## config.mk

```make
export PLATFORM = ihp-sg13g2
export DESIGN_NAME = s_memory_arbiter_flat
export DESIGN_NICKNAME = d
export VERILOG_FILES = /design/src/rtl/s_memory_arbiter_pkg.sv /design/src/rtl/s_memory_arbiter_if.sv /design/src/rtl/s_memory_arbiter_rr_priority_picker.sv /design/src/rtl/s_memory_arbiter.sv /design/src/flat_wrapper.sv
export SDC_FILE = /design/constraint.sdc
export NUM_CORES = 1
export LEC_CHECK = 0
export ABC_CLOCK_PERIOD_IN_PS = 1810
export BUFFER_PORTS_ARGS = -buffer_cell sg13g2_buf_2
export CORE_MARGIN = 22
export CORE_UTILIZATION = 35
export CTS_CLUSTER_DIAMETER = 150
export DETAILED_ROUTE_END_ITERATION = 8
export PLACE_DENSITY = 0.68
export SLEW_MARGIN = 5
export SYNTH_ARGS = -nofsm -noshare
export SYNTH_HDL_FRONTEND = slang
export SYNTH_SLANG_ARGS = --single-unit
```

## constraint.sdc

```tcl
create_clock -name clk -period 1.81 [get_ports clk]
set_input_delay 0.362 -clock clk [delete_from_list [all_inputs] [get_ports clk]]
set_output_delay 0.362 -clock clk [all_outputs]
set_load 0.02 [all_outputs]
```

## src/rtl/s_memory_arbiter_pkg.sv

```systemverilog
// Shared constants and types for the RC4 S-memory arbiter.
package s_memory_pkg;

  localparam int unsigned NUM_REQ = 3;
  localparam int unsigned ADDR_W  = 8;
  localparam int unsigned DATA_W  = 8;
  localparam int unsigned IDX_W   = $clog2(NUM_REQ);

  // Requester indices
  localparam int unsigned REQ_INIT    = 0;
  localparam int unsigned REQ_SHUFFLE = 1;
  localparam int unsigned REQ_DECRYPT = 2;

  typedef enum logic {
    IDLE,
    OWNED
  } arb_state_t;

  // Index of the set bit in a one-hot (or zero) vector
  function automatic logic [IDX_W-1:0] onehot_to_idx(input logic [NUM_REQ-1:0] oh);
    logic [IDX_W-1:0] idx;
    idx = '0;
    for (int unsigned i = 0; i < NUM_REQ; i++) begin
      if (oh[i]) idx = idx | IDX_W'(i);
    end
    return idx;
  endfunction

endpackage

```

## src/rtl/s_memory_arbiter_if.sv

```systemverilog
// Engine-side and RAM-side bus of the S-memory arbiter.
interface s_memory_arbiter_if
  import s_memory_pkg::*;
();

  logic [NUM_REQ-1:0]        req;
  logic [NUM_REQ-1:0]        we;
  logic [NUM_REQ*ADDR_W-1:0] addr;
  logic [NUM_REQ*DATA_W-1:0] wdata;
  logic [NUM_REQ-1:0]        grant;
  logic [NUM_REQ-1:0]        rdata_valid;
  logic [DATA_W-1:0]         rdata;
  logic                      busy;
  logic [ADDR_W-1:0]         mem_address;
  logic [DATA_W-1:0]         mem_data;
  logic                      mem_wren;
  logic [DATA_W-1:0]         mem_q;

  // Phase engines plus RAM instance
  modport master (
    output req, we, addr, wdata, mem_q,
    input  grant, rdata_valid, rdata, busy, mem_address, mem_data, mem_wren
  );

  // Arbiter
  modport slave (
    input  req, we, addr, wdata, mem_q,
    output grant, rdata_valid, rdata, busy, mem_address, mem_data, mem_wren
  );

endinterface

```

## src/rtl/s_memory_arbiter_rr_priority_picker.sv

```systemverilog
// Round-robin picker: first requester strictly after the pointer, wrapping.
module rr_priority_picker
  import s_memory_pkg::*;
(
  input  logic [NUM_REQ-1:0] req_i,
  input  logic [IDX_W-1:0]   ptr_i,
  output logic [NUM_REQ-1:0] win_o,
  output logic               found_o
);

  // Scan ptr+1 .. ptr+NUM_REQ; the pointer itself is checked last
  always_comb begin
    int unsigned idx;
    win_o   = '0;
    found_o = 1'b0;
    idx     = 0;
    for (int unsigned off = 1; off <= NUM_REQ; off++) begin
      idx = (int'(ptr_i) + off) % NUM_REQ;
      if (!found_o && req_i[IDX_W'(idx)]) begin
        win_o[IDX_W'(idx)] = 1'b1;
        found_o            = 1'b1;
      end
    end
  end

endmodule

```

## src/rtl/s_memory_arbiter.sv

```systemverilog
// Round-robin ownership arbiter for the single-port RC4 S-memory.
module s_memory_arbiter
  import s_memory_pkg::*;
#(
  parameter int unsigned RD_LAT = 1
) (
  input  logic             clk,
  input  logic             reset_n,
  s_memory_arbiter_if.slave bus
);

  arb_state_t                       state_q;
  logic [NUM_REQ-1:0]               grant_q;
  logic [IDX_W-1:0]                 ptr_q;
  logic [NUM_REQ-1:0]               rvalid_q;
  logic [DATA_W-1:0]                rdata_q;
  logic [RD_LAT-1:0]                rd_vld_q;
  logic [RD_LAT-1:0][IDX_W-1:0]     rd_tag_q;

  logic [IDX_W-1:0]   owner_idx;
  logic [IDX_W-1:0]   pick_ptr;
  logic [NUM_REQ-1:0] pick_win;
  logic               pick_found;
  logic               access_vld;
  logic               rd_issue;

  assign owner_idx = onehot_to_idx(grant_q);

  // While owned, search starts after the current owner so a handover skips it
  assign pick_ptr = (state_q == OWNED) ? owner_idx : ptr_q;

  rr_priority_picker u_picker (
    .req_i   (bus.req),
    .ptr_i   (pick_ptr),
    .win_o   (pick_win),
    .found_o (pick_found)
  );

  // Ownership FSM: grant and RR pointer are registered outputs
  always_ff @(posedge clk or negedge reset_n) begin
    if (!reset_n) begin
      state_q <= IDLE;
      grant_q <= '0;
      ptr_q   <= IDX_W'(REQ_DECRYPT); // requester 0 wins first
    end else begin
      unique case (state_q)
        IDLE: begin
          if (pick_found) begin
            state_q <= OWNED;
            grant_q <= pick_win;
          end
        end
        OWNED: begin
          if (!(|(bus.req & grant_q))) begin
            ptr_q <= owner_idx;
            if (pick_found) begin
              grant_q <= pick_win;
            end else begin
              state_q <= IDLE;
              grant_q <= '0;
            end
          end
        end
        default: begin
          state_q <= IDLE;
          grant_q <= '0;
        end
      endcase
    end
  end

  // Forward the owner's bus to the RAM only while it still requests
  always_comb begin
    access_vld      = |(bus.req & grant_q);
    bus.mem_address = '0;
    bus.mem_data    = '0;
    bus.mem_wren    = 1'b0;
    rd_issue        = 1'b0;
    if (access_vld) begin
      bus.mem_address = bus.addr[int'(owner_idx)*ADDR_W +: ADDR_W];
      bus.mem_data    = bus.wdata[int'(owner_idx)*DATA_W +: DATA_W];
      bus.mem_wren    = bus.we[owner_idx];
      rd_issue        = !bus.we[owner_idx];
    end
  end

  // Read-tag pipeline: the issuer tag travels with the read so it completes
  // to the right requester even after ownership has moved on
  always_ff @(posedge clk or negedge reset_n) begin
    if (!reset_n) begin
      rd_vld_q <= '0;
      rd_tag_q <= '0;
      rvalid_q <= '0;
      rdata_q  <= '0;
    end else begin
      rd_vld_q[0] <= rd_issue;
      rd_tag_q[0] <= owner_idx;
      for (int unsigned i = 1; i < RD_LAT; i++) begin
        rd_vld_q[i] <= rd_vld_q[i-1];
        rd_tag_q[i] <= rd_tag_q[i-1];
      end
      rvalid_q <= '0;
      if (rd_vld_q[RD_LAT-1]) begin
        rvalid_q[rd_tag_q[RD_LAT-1]] <= 1'b1;
        rdata_q                      <= bus.mem_q;
      end
    end
  end

  assign bus.grant       = grant_q;
  assign bus.busy        = |grant_q;
  assign bus.rdata_valid = rvalid_q;
  assign bus.rdata       = rdata_q;

endmodule
```

## src/flat_wrapper.sv

```systemverilog
// flat-port wrapper written by rule: the top's interface ports become plain ports
module s_memory_arbiter_flat import s_memory_pkg::*;
#(
  parameter int unsigned RD_LAT = 1
)
  (clk, reset_n, bus_req, bus_we, bus_addr, bus_wdata, bus_mem_q, bus_grant, bus_rdata_valid, bus_rdata, bus_busy, bus_mem_address, bus_mem_data, bus_mem_wren);
  s_memory_arbiter_if bus_i ();
  input  logic clk;
  input  logic reset_n;
  input wire logic [$bits(bus_i.req)-1:0] bus_req;
  input wire logic [$bits(bus_i.we)-1:0] bus_we;
  input wire logic [$bits(bus_i.addr)-1:0] bus_addr;
  input wire logic [$bits(bus_i.wdata)-1:0] bus_wdata;
  input wire logic [$bits(bus_i.mem_q)-1:0] bus_mem_q;
  output wire logic [$bits(bus_i.grant)-1:0] bus_grant;
  output wire logic [$bits(bus_i.rdata_valid)-1:0] bus_rdata_valid;
  output wire logic [$bits(bus_i.rdata)-1:0] bus_rdata;
  output wire logic [$bits(bus_i.busy)-1:0] bus_busy;
  output wire logic [$bits(bus_i.mem_address)-1:0] bus_mem_address;
  output wire logic [$bits(bus_i.mem_data)-1:0] bus_mem_data;
  output wire logic [$bits(bus_i.mem_wren)-1:0] bus_mem_wren;
  assign bus_i.req = bus_req;
  assign bus_i.we = bus_we;
  assign bus_i.addr = bus_addr;
  assign bus_i.wdata = bus_wdata;
  assign bus_i.mem_q = bus_mem_q;
  assign bus_grant = bus_i.grant;
  assign bus_rdata_valid = bus_i.rdata_valid;
  assign bus_rdata = bus_i.rdata;
  assign bus_busy = bus_i.busy;
  assign bus_mem_address = bus_i.mem_address;
  assign bus_mem_data = bus_i.mem_data;
  assign bus_mem_wren = bus_i.mem_wren;
  s_memory_arbiter #(.RD_LAT(RD_LAT)) u_core (.clk(clk), .reset_n(reset_n), .bus(bus_i));
endmodule
```

==> results of run 1 <==
[flip-flops by register name, summed over array words and instances, names as in the netlist]
signal                  cells
u_core.state_q              1
u_core.ptr_q                2
u_core.bus.rdata            8
u_core.bus.grant            3
u_core.rd_vld_q             1
u_core.bus.rdata_valid      3
u_core.rd_tag_q             2
[final cells by class]
class / count / area, um^2 / area share
clock buffer: 5 / 72.6 / 0.0229
inverter: 7 / 38.1 / 0.0120
multi-input combinational: 91 / 1110 / 0.351
sequential: 20 / 980 / 0.310
timing repair buffer: 109 / 963 / 0.304
[layer usage]
layer | vias up | part of all wire | global-route usage
Metal5 | - | 0 | 0
Metal3 | 14 | 0.57 | 0.110
Metal2 | 527 | 0.43 | 0.111
Metal1 | 686 | - | -
Metal4 | 0 | 0.0076 | 0
[metrics by stage]
stage	std cells	setup WS [ns]	hold WS (ns)	cell area [um^2]	power [mW]
after floorplan	126	0.553	0.235	2220	1.73
after global placement	227	0.378	0.239	3090	2.12
after detailed placement	227	0.353	0.242	3090	2.12
after CTS	232	0.298	0.253	3160	2.32
after global routing	232	0.240	0.260	3160	2.43
final	232	0.306	0.251	3160	2.29
[logic make-up after synthesis]
family	count (synthesis)	share of synthesized area
buf+inv	15	0.0588
mux	28	0.229
compound gates	26	0.127
flops	20	0.441
simple gates	37	0.144
[critical path, cell delays in order (launching register included)]
cell,delay (ns)
dfrbpq_1,0.26
buf_1,0.24
mux2_1,0.22
a22oi_1,0.09
nor2_1,0.05
buf_2,0.11
[power by group through the flow]
stage               Combinational, mW  Clock, mW  Sequential [mW]
floorplan                       0.723          0             1.01
global placement                 1.18          0            0.940
detailed placement               1.18          0            0.943
CTS                              1.18      0.195            0.938
global route                     1.26      0.212            0.954
finish                           1.17      0.189            0.935
[cell usage in the layout (no fill, tap or decap)]
cell and count:
nand2_1 3, inv_1 7, and3_1 1, nand3_1 2, nor2_1 18, or2_1 1
o21ai_1 3, a221oi_1 2, nor3_1 4, a21o_1 1, nor2b_1 1, and2_1 2
nor2b_2 1, buf_4 5, buf_2 95, mux2_1 28, a21oi_1 2, nand3b_1 3
dfrbpq_1 20, buf_1 14, a22oi_1 18, or3_1 1
[path summary, 6_finish.rpt]
path	from	end	slack [ns]	cells after the start
max	u_core.bus.grant[1]	bus_mem_data[5]	0.31	5
max in group asynchronous	reset_n	u_core.rd_tag_q[1]	1.14	2
max reg2reg	u_core.bus.grant[1]	u_core.bus.grant[2]	0.62	5
min in group asynchronous	reset_n	u_core.bus.rdata[7]	0.39	1
min reg2reg	u_core.rd_tag_q[1]	u_core.bus.rdata_valid[0]	0.25	1
min	u_core.rd_tag_q[1]	u_core.bus.rdata_valid[0]	0.25	1
==> metrics.md, run 1 <==
| Metric | Value |
|---|---|
| Tapcell Cnt | 0 |
| Final critical-path share of the clock period | 0.831 |
| Initial antenna violation count | 0 |
| DRT iter0 DRCs | 49 |
| Global Route Usage Sum | 0.0555 |
| DP HPWL | 5440 um |
| # hold bufs at CTS | 0 |
| Seq cells post-synth | 20 |
| Fmax | between 0.6 and 0.7 GHz |
| CORE AREA | 5990 um^2 |
| Top cells by area, synth | dfrbpq_1 (44%), mux2_1 (23%), a22oi_1 (8.8%), nor2_1 (5.9%), inv_1 (1.7%) |
| Crit end category | primary output |
| Reg power frac | 0.408 |
| Area delta synth->final | 42.5% |
| P_int | 1.52 mW |
| Slew headroom | 0.914 |
| Initial core utilization | 0.371 |
| CTS resizes | 0 |
| Max-cap violations | 0 |
| Final antenna-violating net count | 0 |
| Synthesized Nets | 190 |
| Number of CTS-inserted buffers | 5 |
| Skew-Pair Late Insertion Delay | 0.18 ns |
| Clock network power share | 0.082 |
| Nets@finish | about 300 |
| First-pass GRT wire length | ~9100 um |
| Max-slew violation count | 0 |
| Yosys cell types | 23 |
| Routability cong. | roughly 0.63 |
| Worst-Margin Slew | 0.216 ns |
| Most frequent cell after synthesis | mux2_1 |
| Post-Syn Instances | ~130 |
| Peak VDD IR | about 0.0028 V |
| Clock Skew | 0.00410 ns |
| Port buffer count | 95 |
| Die width | 124 um |
| Largest net degree at the start of global routing | 9 |
| Crit-path max FO | 8 |
| Critical path data required time | 1.45 ns |
| H-tree depth | 2 |
| P_sw | a little under 800 uW |
| Num rows | 20 |
| Final Hold Fails | 0 |
| Worst setup SP type | register |
| Avg Cell Area, Syn | 17.6 um^2 |
| Metal3 routed WL | between 3000 and 4000 um |
| Share of layout cells above drive strength 1 | 0.435 |
| Metal4 WL | 48 um |
| Fin crit period | between 1.5 and 2 ns |
| Root Driver | buf_4 |
| Post-CTS Setup Bufs | 0 |
| WL Metal2 | 2710 um |
| Drt pass-1 iters | 4 |
| Vias/cell | 5.29 |
| Critical Path AT | roughly 1.1 ns |
| RSZ-0062 raised after global routing | no |
| Share of the synthesized area in the top cell type | 0.441 |
| Status | completed |
| Final setup fails | 0 |
| Leakage Power | 197 nW |
| Yosys warns | 1 |
| Routed vias | 1227 |
| Total power divided by cell area | 725 nW/um^2 |
| Grt ovf | 0 |
| Final core utilization | 0.528 |
| Switching Fraction | 0.338 |
| Clk slew on worst S/H paths | about 0.04 ns |
| # DRC | 0 |
| # diodes | 0 |
| Max-fanout violation count | 0 |
| Number of global-route vias before repair | 1305 |
| Setup CP Type | reg2out |
| Final wirelength | around 6300 um |
| Chip height | 124 um |
| Seq/Total Area, Yosys | 0.441 |
| Synth cell count leaders | mux2_1 (28), dfrbpq_1 (20), a22oi_1 (18), nor2_1 (18), inv_1 (7) |
| Fill count | 350 |
| Total die area | 15300 um^2 |
| Post-Syn Area | 2220 um^2 |
| Combinational power share | 0.510 |
| CTS tree | done |
| Clock Tree Buf Depth | 2 |
| Hold crit path type | reg2reg |
| Total clock sinks | 20 |
| Leading area contributor after synthesis | dfrbpq_1 |
| Post-route setup TNS | 0 ns |
| WL/cell | between 20 and 30 um |
| Post-synth top flop | dfrbpq_1 |
| I/O pin count | 96 |
(Power assumes the default switching activity.)
==> run 2, diff against run 1 <==
ABC_AREA = 1   (was default)
ABC_CLOCK_PERIOD_IN_PS = 1250   (was 1810)
PLACE_DENSITY = 0.66   (was 0.68)
clock period = 1.25 ns   (was 1.81 ns; I/O delays follow)
==> run 2 against run 1 <==
Compared with the run above:
- sequential share of layout area is 5.9 points lower
- setup slack worse by 0.28 ns
- critical path depth stayed put
- critical endpoint is now bus_mem_data[7]
==> metrics.md, run 2 <==
| Metric | Value |
|---|---|
| Drt pass-1 iters | 4 (unchanged) |
| P_sw | 1.44 mW (+86%) |
| Initial antenna violation count | 0 (unchanged) |
| Seq. cell area | 985 um^2 (+0.56%) |
| Final setup fails | 0 (unchanged) |
| CP delay by family, top | flip-flops |
| Worst path slowest cell | dfrbpq_2 |
| Clock Skew | 0.00122 ns (-0.00288 ns) |
| Setup CP Type | reg2out |
| Routability cong. | 0.610 (-2.7%) |
| Worst setup SP type | register |
| Worst-Margin Slew | 0.213 ns (-0.00285 ns) |
| Synth cell count leaders | nand2_1 (45), nand2b_1 (33), nand3_1 (24), dfrbpq_1 (20), a21oi_1 (16) |
| R2R setup slack | 0.06 ns (-0.56 ns) |
| Leading area contributor after synthesis | dfrbpq_1 |
| Max-slew violation count | 0 (unchanged) |
| Area delta synth->final | 42.9% |
| Post-Syn Area | 2750 um^2 (+24%) |
| Seq cells post-synth | 20 (unchanged) |
| Max-cap violations | 0 (unchanged) |
| I/O pin count | 96 (unchanged) |
| RSZ-0062 raised after global routing | yes |
| Grt ovf | 0 (unchanged) |
| Status | completed |
| Avg Cell Area, Syn | 13.2 um^2 (-25%) |
| Most frequent cell after synthesis | nand2_1 |
| Routed vias | 1707 (+39%) |
| First-pass GRT wire length | 11400 um (+25%) |
| Crit-path max FO | 7 (-1) |
| Total power | 3.80 mW (+66%) |
| Total clock sinks | 20 (unchanged) |
| CTS tree | done |
| Largest net degree at the start of global routing | 9 (unchanged) |
| Final instance area | 3930 um^2 (+24%) |
| Total die area | 17600 um^2 (+15%) |
| Fmax | 0.815 GHz |
| Critical path data required time | 1.00 ns (-0.45 ns) |
| Clock Tree Buf Depth | 2 (unchanged) |
| CP Cell Sequence | nor2_2 > buf_8 > nand2_1 > a21oi_2 > buf_2 |
| Global Route Usage Sum | 0.0590 (+0.00348) |
| Yosys warns | 1 (unchanged) |
| Seq/Total Area, Yosys | 0.356 (-0.0849) |
| Chip height | 133 um (+7.3%) |
| Share of layout cells above drive strength 1 | 0.449 (+0.0135) |
| DRT iter0 DRCs | 77 (+57%) |
| Final critical-path share of the clock period | 0.981 |
| Critical Path AT | 0.98 ns (-0.16 ns) |
| Commonest cells after routing, fill and taps aside | buf_2 (100), nand2_1 (40), nand2b_1 (33) |
| Final wirelength | 7720 um (+22%) |
| Clk slew on worst S/H paths | 0.04 ns (about the same) |
| P_int | 2.36 mW (+56%) |
| Most common cell after layout, fill and taps aside | buf_2 |
| # hold bufs at CTS | 0 (unchanged) |
| Slew headroom | 0.915 (+0.00114) |
| Dpl cell area | 3670 um^2 (+19%) |
| CORE AREA | 7680 um^2 (+28%) |
| # DRC | 0 (unchanged) |
| Worst path bufs/invs | 2 (unchanged) |
| # diodes | 0 (unchanged) |
| Largest register FFs | 8 (unchanged) |
| Switching Fraction | 0.379 (+0.0405) |
| WL/cell | 23.2 um (-15%) |
| Post-Syn Instances | 208 (+65%) |
| Reg power frac | 0.359 (-0.049) |
| DP HPWL | 6460 um (+19%) |
| H-tree depth | 2 (unchanged) |
| Fill count | 475 (+36%) |
| Share of the synthesized area in the top cell type | 0.356 (-0.0849) |
| Fin crit period | 1.23 ns |
| Number of CTS-inserted buffers | 5 (unchanged) |
| Area occupied by multi-input gates | 1590 um^2 (+43%) |
| Final Hold Fails | 0 (unchanged) |
| Initial core utilization | 0.358 (-0.0129) |
| Combinational power share | 0.571 (+0.061) |
| Slowest cell delay on critical path | 0.25 ns (about the same) |
| Peak VDD IR | 0.00950 V (+240%) |
| Crit end category | primary output |
| Yosys cell types | 26 (+13%) |
| Num rows | 23 (+15%) |
| Max-fanout violation count | 0 (unchanged) |
| Port buffer count | 95 (unchanged) |
| Hold crit path type | reg2reg |
| Top cells by area, synth | dfrbpq_1 (36%), nand2_1 (12%), nand2b_1 (11%), nand3_1 (7.9%), a21oi_1 (5.3%) |
| Clock network power share | 0.071 (-0.011) |
| Skew-Pair Late Insertion Delay | 0.18 ns (about the same) |
| Die width | 133 um (+7.3%) |
| Root Driver | buf_4 |
| Nets@finish | 398 (+34%) |
| Total power divided by cell area | 968 nW/um^2 (+34%) |
| Post-synth top flop | dfrbpq_1 |
| Final core utilization | 0.512 (-0.0169) |
| Tapcell Cnt | 0 (unchanged) |
| Synthesized Nets | 272 (+43%) |
| Vias/cell | 5.14 (-2.8%) |
| Leakage Power | 259 nW (+32%) |
| Number of global-route vias before repair | 1781 (+36%) |
| Final antenna-violating net count | 0 (unchanged) |
==> run 2: final cells by class <==
class	instances	area share
clock buffer	5	0.0185
inverter	13	0.0259
multi-input combinational	166	0.404
sequential	20	0.251
timing repair buffer	128	0.301
==> run 2: power by group through the flow <==
stage               clock [mW]  sequential (mW)  combinational (mW)
detailed placement           0             1.34                1.99
global placement             0             1.34                1.99
global route             0.296             1.38                2.37
floorplan                    0             1.44                1.23
CTS                      0.280             1.34                2.13
finish                   0.268             1.36                2.17
==> run 2: logic make-up (layout without fill, tap and decap cells) <==
family / Yosys count / after routing / share of synthesized area
buffers and inverters: 22 / 146 / 0.0785
AND/OR/NAND/NOR: 135 / 135 / 0.434
AO/OA/AOI/OAI: 23 / 23 / 0.0785
multiplexers: 8 / 8 / 0.0528
flip-flops: 20 / 20 / 0.356
==> run 2: timing repair <==
action | CTS | global route
pin swaps | 3 | 21
setup buffers | 11 | 3
setup endpoints to repair | 17 | 20
cloned | 0 | 0
gates resized for setup | 9 | 16
==> run 2: worst register-to-register path, stage delays in order, from the launching register on <==
cell and delay [ns]:
dfrbpq_2 0.27, buf_8 0.12, nand2b_1 0.06, o21ai_1 0.05
o21ai_1 0.08, buf_1 0.08, buf_1 0.06, buf_1 0.06
buf_1 0.06, buf_1 0.07, buf_1 0.07, buf_2 0.07
nor2_2 0.04
==> run 2: stage by stage <==
stage          cells  hold slack (ns)  setup WS (ns)  setup TNS (ns)
2_1_floorplan    208            0.236         0.0458               0
3_3_place_gp     316            0.243          0.108               0
3_5_place_dp     316            0.243          0.105               0
4_1_cts          332            0.252        0.00276               0
5_1_grt          332            0.255        -0.0712          -0.635
6_report         332            0.250         0.0234               0
==> run 2: path summary, 6_finish.rpt <==
path	depth (start not counted)	endpoint	from
min in group asynchronous	1	u_core.bus.rdata_valid[1]	reset_n
worst min-delay path	1	u_core.bus.rdata_valid[0]	u_core.rd_tag_q[1]
max in group asynchronous	2	u_core.bus.rdata[1]	reset_n
worst max register to register	12	u_core.rd_vld_q	u_core.bus.grant[1]
worst max-delay path	5	bus_mem_data[7]	u_core.bus.grant[1]
worst min register to register	1	u_core.bus.rdata_valid[0]	u_core.rd_tag_q[1]
==> run 2: layer usage <==
layer | track usage | wire (um) | up-vias
Metal1 | - | - | 940
Metal2 | 0.134 | 3690 | 746
Metal3 | 0.105 | 3950 | 19
Metal4 | 0 | 60 | 2
Metal5 | 0 | 12 | -
==> run 3, diff against run 2 <==
==> constraint.sdc (replaced) <==
create_clock -name clk -period 1.25 [get_ports clk]
set_input_delay 0.1875 -clock clk [delete_from_list [all_inputs] [get_ports clk]]
set_output_delay 0.1875 -clock clk [all_outputs]
set_load 0.02 [all_outputs]
==> run 3 against run 2 <==
Compared with the run above:
- largest power group unchanged
- sequential share of layout area is 0.75 points higher
- sequential power hardly changed
- global-route usage hardly changed
- non-clock buffer count is 6 lower
- critical path depth is 1 higher
- first-iteration DRC count is 39% lower
- register-to-register slack better by 0.07 ns
==> metrics.md, run 3 (synthesis gave the netlist of run 2 again) <==
| Metric | Value |
|---|---|
| Worst R2R Start | u_core.state_q |
| Port buffer count | 95 (unchanged) |
| Total die area | 17600 um^2 (unchanged) |
| Setup CP Type | reg2out |
| Vias/cell | 5.17 (+0.65%) |
| Max-cap violations | 0 (unchanged) |
| Crit end category | primary output |
| Share of layout cells above drive strength 1 | 0.439 (-0.0101) |
| Fin crit period | 1.19 ns (-0.0335 ns) |
| Leakage Power | 259 nW (about the same) |
| Nets@finish | 392 (-1.5%) |
| Tapcell Cnt | 0 (unchanged) |
| Fmax | 0.838 GHz (+2.8%) |
| Peak VDD IR | 0.0153 V (+61%) |
| Metal4 WL | 58 um (-3.3%) |
| Area occupied by multi-input gates | 1560 um^2 (-1.7%) |
| CP Capture Point | bus_mem_address[5] |
| Number of CTS-inserted buffers | 5 (unchanged) |
| Metal3 routed WL | 3920 um (-0.73%) |
| Final wirelength | 7720 um (about the same) |
| First-pass GRT wire length | 11400 um (-0.82%) |
| Clock Tree Buf Depth | 2 (unchanged) |
| Largest net degree at the start of global routing | 9 (unchanged) |
| Reg2reg path depth | 12 (unchanged) |
| Fin Hold WS | 0.189 ns (-0.0609 ns) |
| Final core utilization | 0.497 (-0.0149) |
| Worst setup SP type | register |
| Final antenna-violating net count | 0 (unchanged) |
| Slew headroom | 0.912 (-0.00310) |
| DP HPWL | 6570 um (+1.8%) |
| Final Hold Fails | 0 (unchanged) |
| WL/cell | 23.7 um (+1.8%) |
| Initial antenna violation count | 0 (unchanged) |
| Crit-path max FO | 6 (-1) |
| Pre-CTS setup slack | 0.0687 ns (-0.0359 ns) |
| H-tree depth | 2 (unchanged) |
| P_sw | 1.40 mW (-2.8%) |
| Status | completed |
| # diodes | 0 (unchanged) |
| Skew-Pair Late Insertion Delay | 0.18 ns (about the same) |
| Total power divided by cell area | 963 nW/um^2 (-0.50%) |
| Die width | 133 um (unchanged) |
| I/O pin count | 96 (unchanged) |
| Fill count | 506 (+6.5%) |
| Combinational power share | 0.553 (-0.018) |
| Post-Layout Cell Count | 326 (-1.8%) |
| Clock Skew | 0.00236 ns (+0.00114 ns) |
| Area delta synth->final | 38.7% |
| Grt ovf | 0 (unchanged) |
| Chip height | 133 um (unchanged) |
| Critical path origin | u_core.bus.grant[2] |
| Setup slack after layout | 0.0569 ns (+0.0335 ns) |
| Final setup fails | 0 (unchanged) |
| # DRC | 0 (unchanged) |
| Largest register FFs | 8 (unchanged) |
| Number of global-route vias before repair | 1743 (-2.1%) |
| Critical Path AT | 1.01 ns (+0.03 ns) |
| Final critical-path share of the clock period | 0.954 (-0.0268) |
| DRT iter0 DRCs | 47 (-39%) |
| CORE AREA | 7680 um^2 (unchanged) |
| Hold crit path type | in2reg |
| Switching Fraction | 0.381 (+0.00251) |
| Most common cell after layout, fill and taps aside | buf_2 |
| Reg power frac | 0.371 (+0.012) |
| Seq. cell area | 985 um^2 (unchanged) |
| Num rows | 23 (unchanged) |
| P_int | 2.27 mW (-3.8%) |
| Max-slew violation count | 0 (unchanged) |
| Max-fanout violation count | 0 (unchanged) |
| Commonest cells after routing, fill and taps aside | buf_2 (103), nand2_1 (45), nand2b_1 (33) |
| Critical path data required time | 1.06 ns (+0.06 ns) |
| Worst-Margin Slew | 0.221 ns (+0.00777 ns) |
| Initial core utilization | 0.358 (unchanged) |
| RSZ-0062 raised after global routing | yes |
| Cells after DPL | 312 (-1.3%) |
| Root Driver | buf_4 |
| Routed vias | 1687 (-1.2%) |
| # hold bufs at CTS | 0 (unchanged) |
| CTS tree | done |
| Global Route Usage Sum | 0.0585 (-0.000462) |
| Total clock sinks | 20 (unchanged) |
| Drt pass-1 iters | 6 (+2) |
| Clk slew on worst S/H paths | 0.04 ns (about the same) |
| R2R setup slack | 0.13 ns (+0.07 ns) |
| Clock network power share | 0.076 (+0.005) |
| RR Endpoint | u_core.bus.grant[2] |
| WL Metal2 | 3740 um (+1.1%) |
| Routability cong. | 0.601 (-1.5%) |
[run 3: critical path, stage by stage (launching register included)]
cell,delay (ns)
dfrbpq_2,0.21
inv_2,0.06
buf_2,0.12
buf_4,0.12
nand3_1,0.09
a21oi_1,0.10
buf_2,0.12
[run 3: layer usage]
layer	part of all wire	GRT usage	vias to the layer above
Metal5	0	0	-
Metal4	0.0075	0	0
Metal3	0.51	0.106	21
Metal2	0.48	0.131	742
Metal1	-	-	924
[run 3: worst min path at each step]
stage	from	slack, ns	cells after the start	end
after floorplan	u_core.rd_tag_q[1]	0.24	1	u_core.bus.rdata_valid[0]
after global placement	u_core.rd_tag_q[1]	0.24	1	u_core.bus.rdata_valid[0]
after detailed placement	u_core.rd_tag_q[1]	0.24	1	u_core.bus.rdata_valid[0]
after CTS	bus_mem_q[4]	0.18	2	u_core.bus.rdata[4]
after global routing	bus_mem_q[4]	0.18	2	u_core.bus.rdata[4]
final	bus_mem_q[6]	0.19	2	u_core.bus.rdata[6]
[run 3: power groups by stage]
stage	Clock (mW)	Sequential, mW	Combinational (mW)
floorplan	0	1.44	1.23
global placement	0	1.38	1.87
detailed placement	0	1.39	1.89
CTS	0.286	1.39	1.93
global route	0.309	1.38	2.22
finish	0.279	1.36	2.03
[run 3: repair_timing]
item                                    in CTS  in global routing
resized for setup                            7                  9
pin swaps                                    2                  1
setup buffers                                3                  6
endpoints found under the setup margin      17                 20
[run 3: through the flow]
step                TNS [ns]  total power, mW  instance area, um^2
floorplan                  0             2.66                 2750
global placement           0             3.26                 3620
detailed placement         0             3.28                 3620
CTS                        0             3.60                 3730
global route         -0.0654             3.91                 3810
finish                     0             3.67                 3810
[run 3: area by class of cell]
type,instances,share of cell area
Multi-Input combinational cell,166,0.409
Timing Repair Buffer,122,0.289
Sequential cell,20,0.258
Inverter,13,0.0247
Clock buffer,5,0.0190
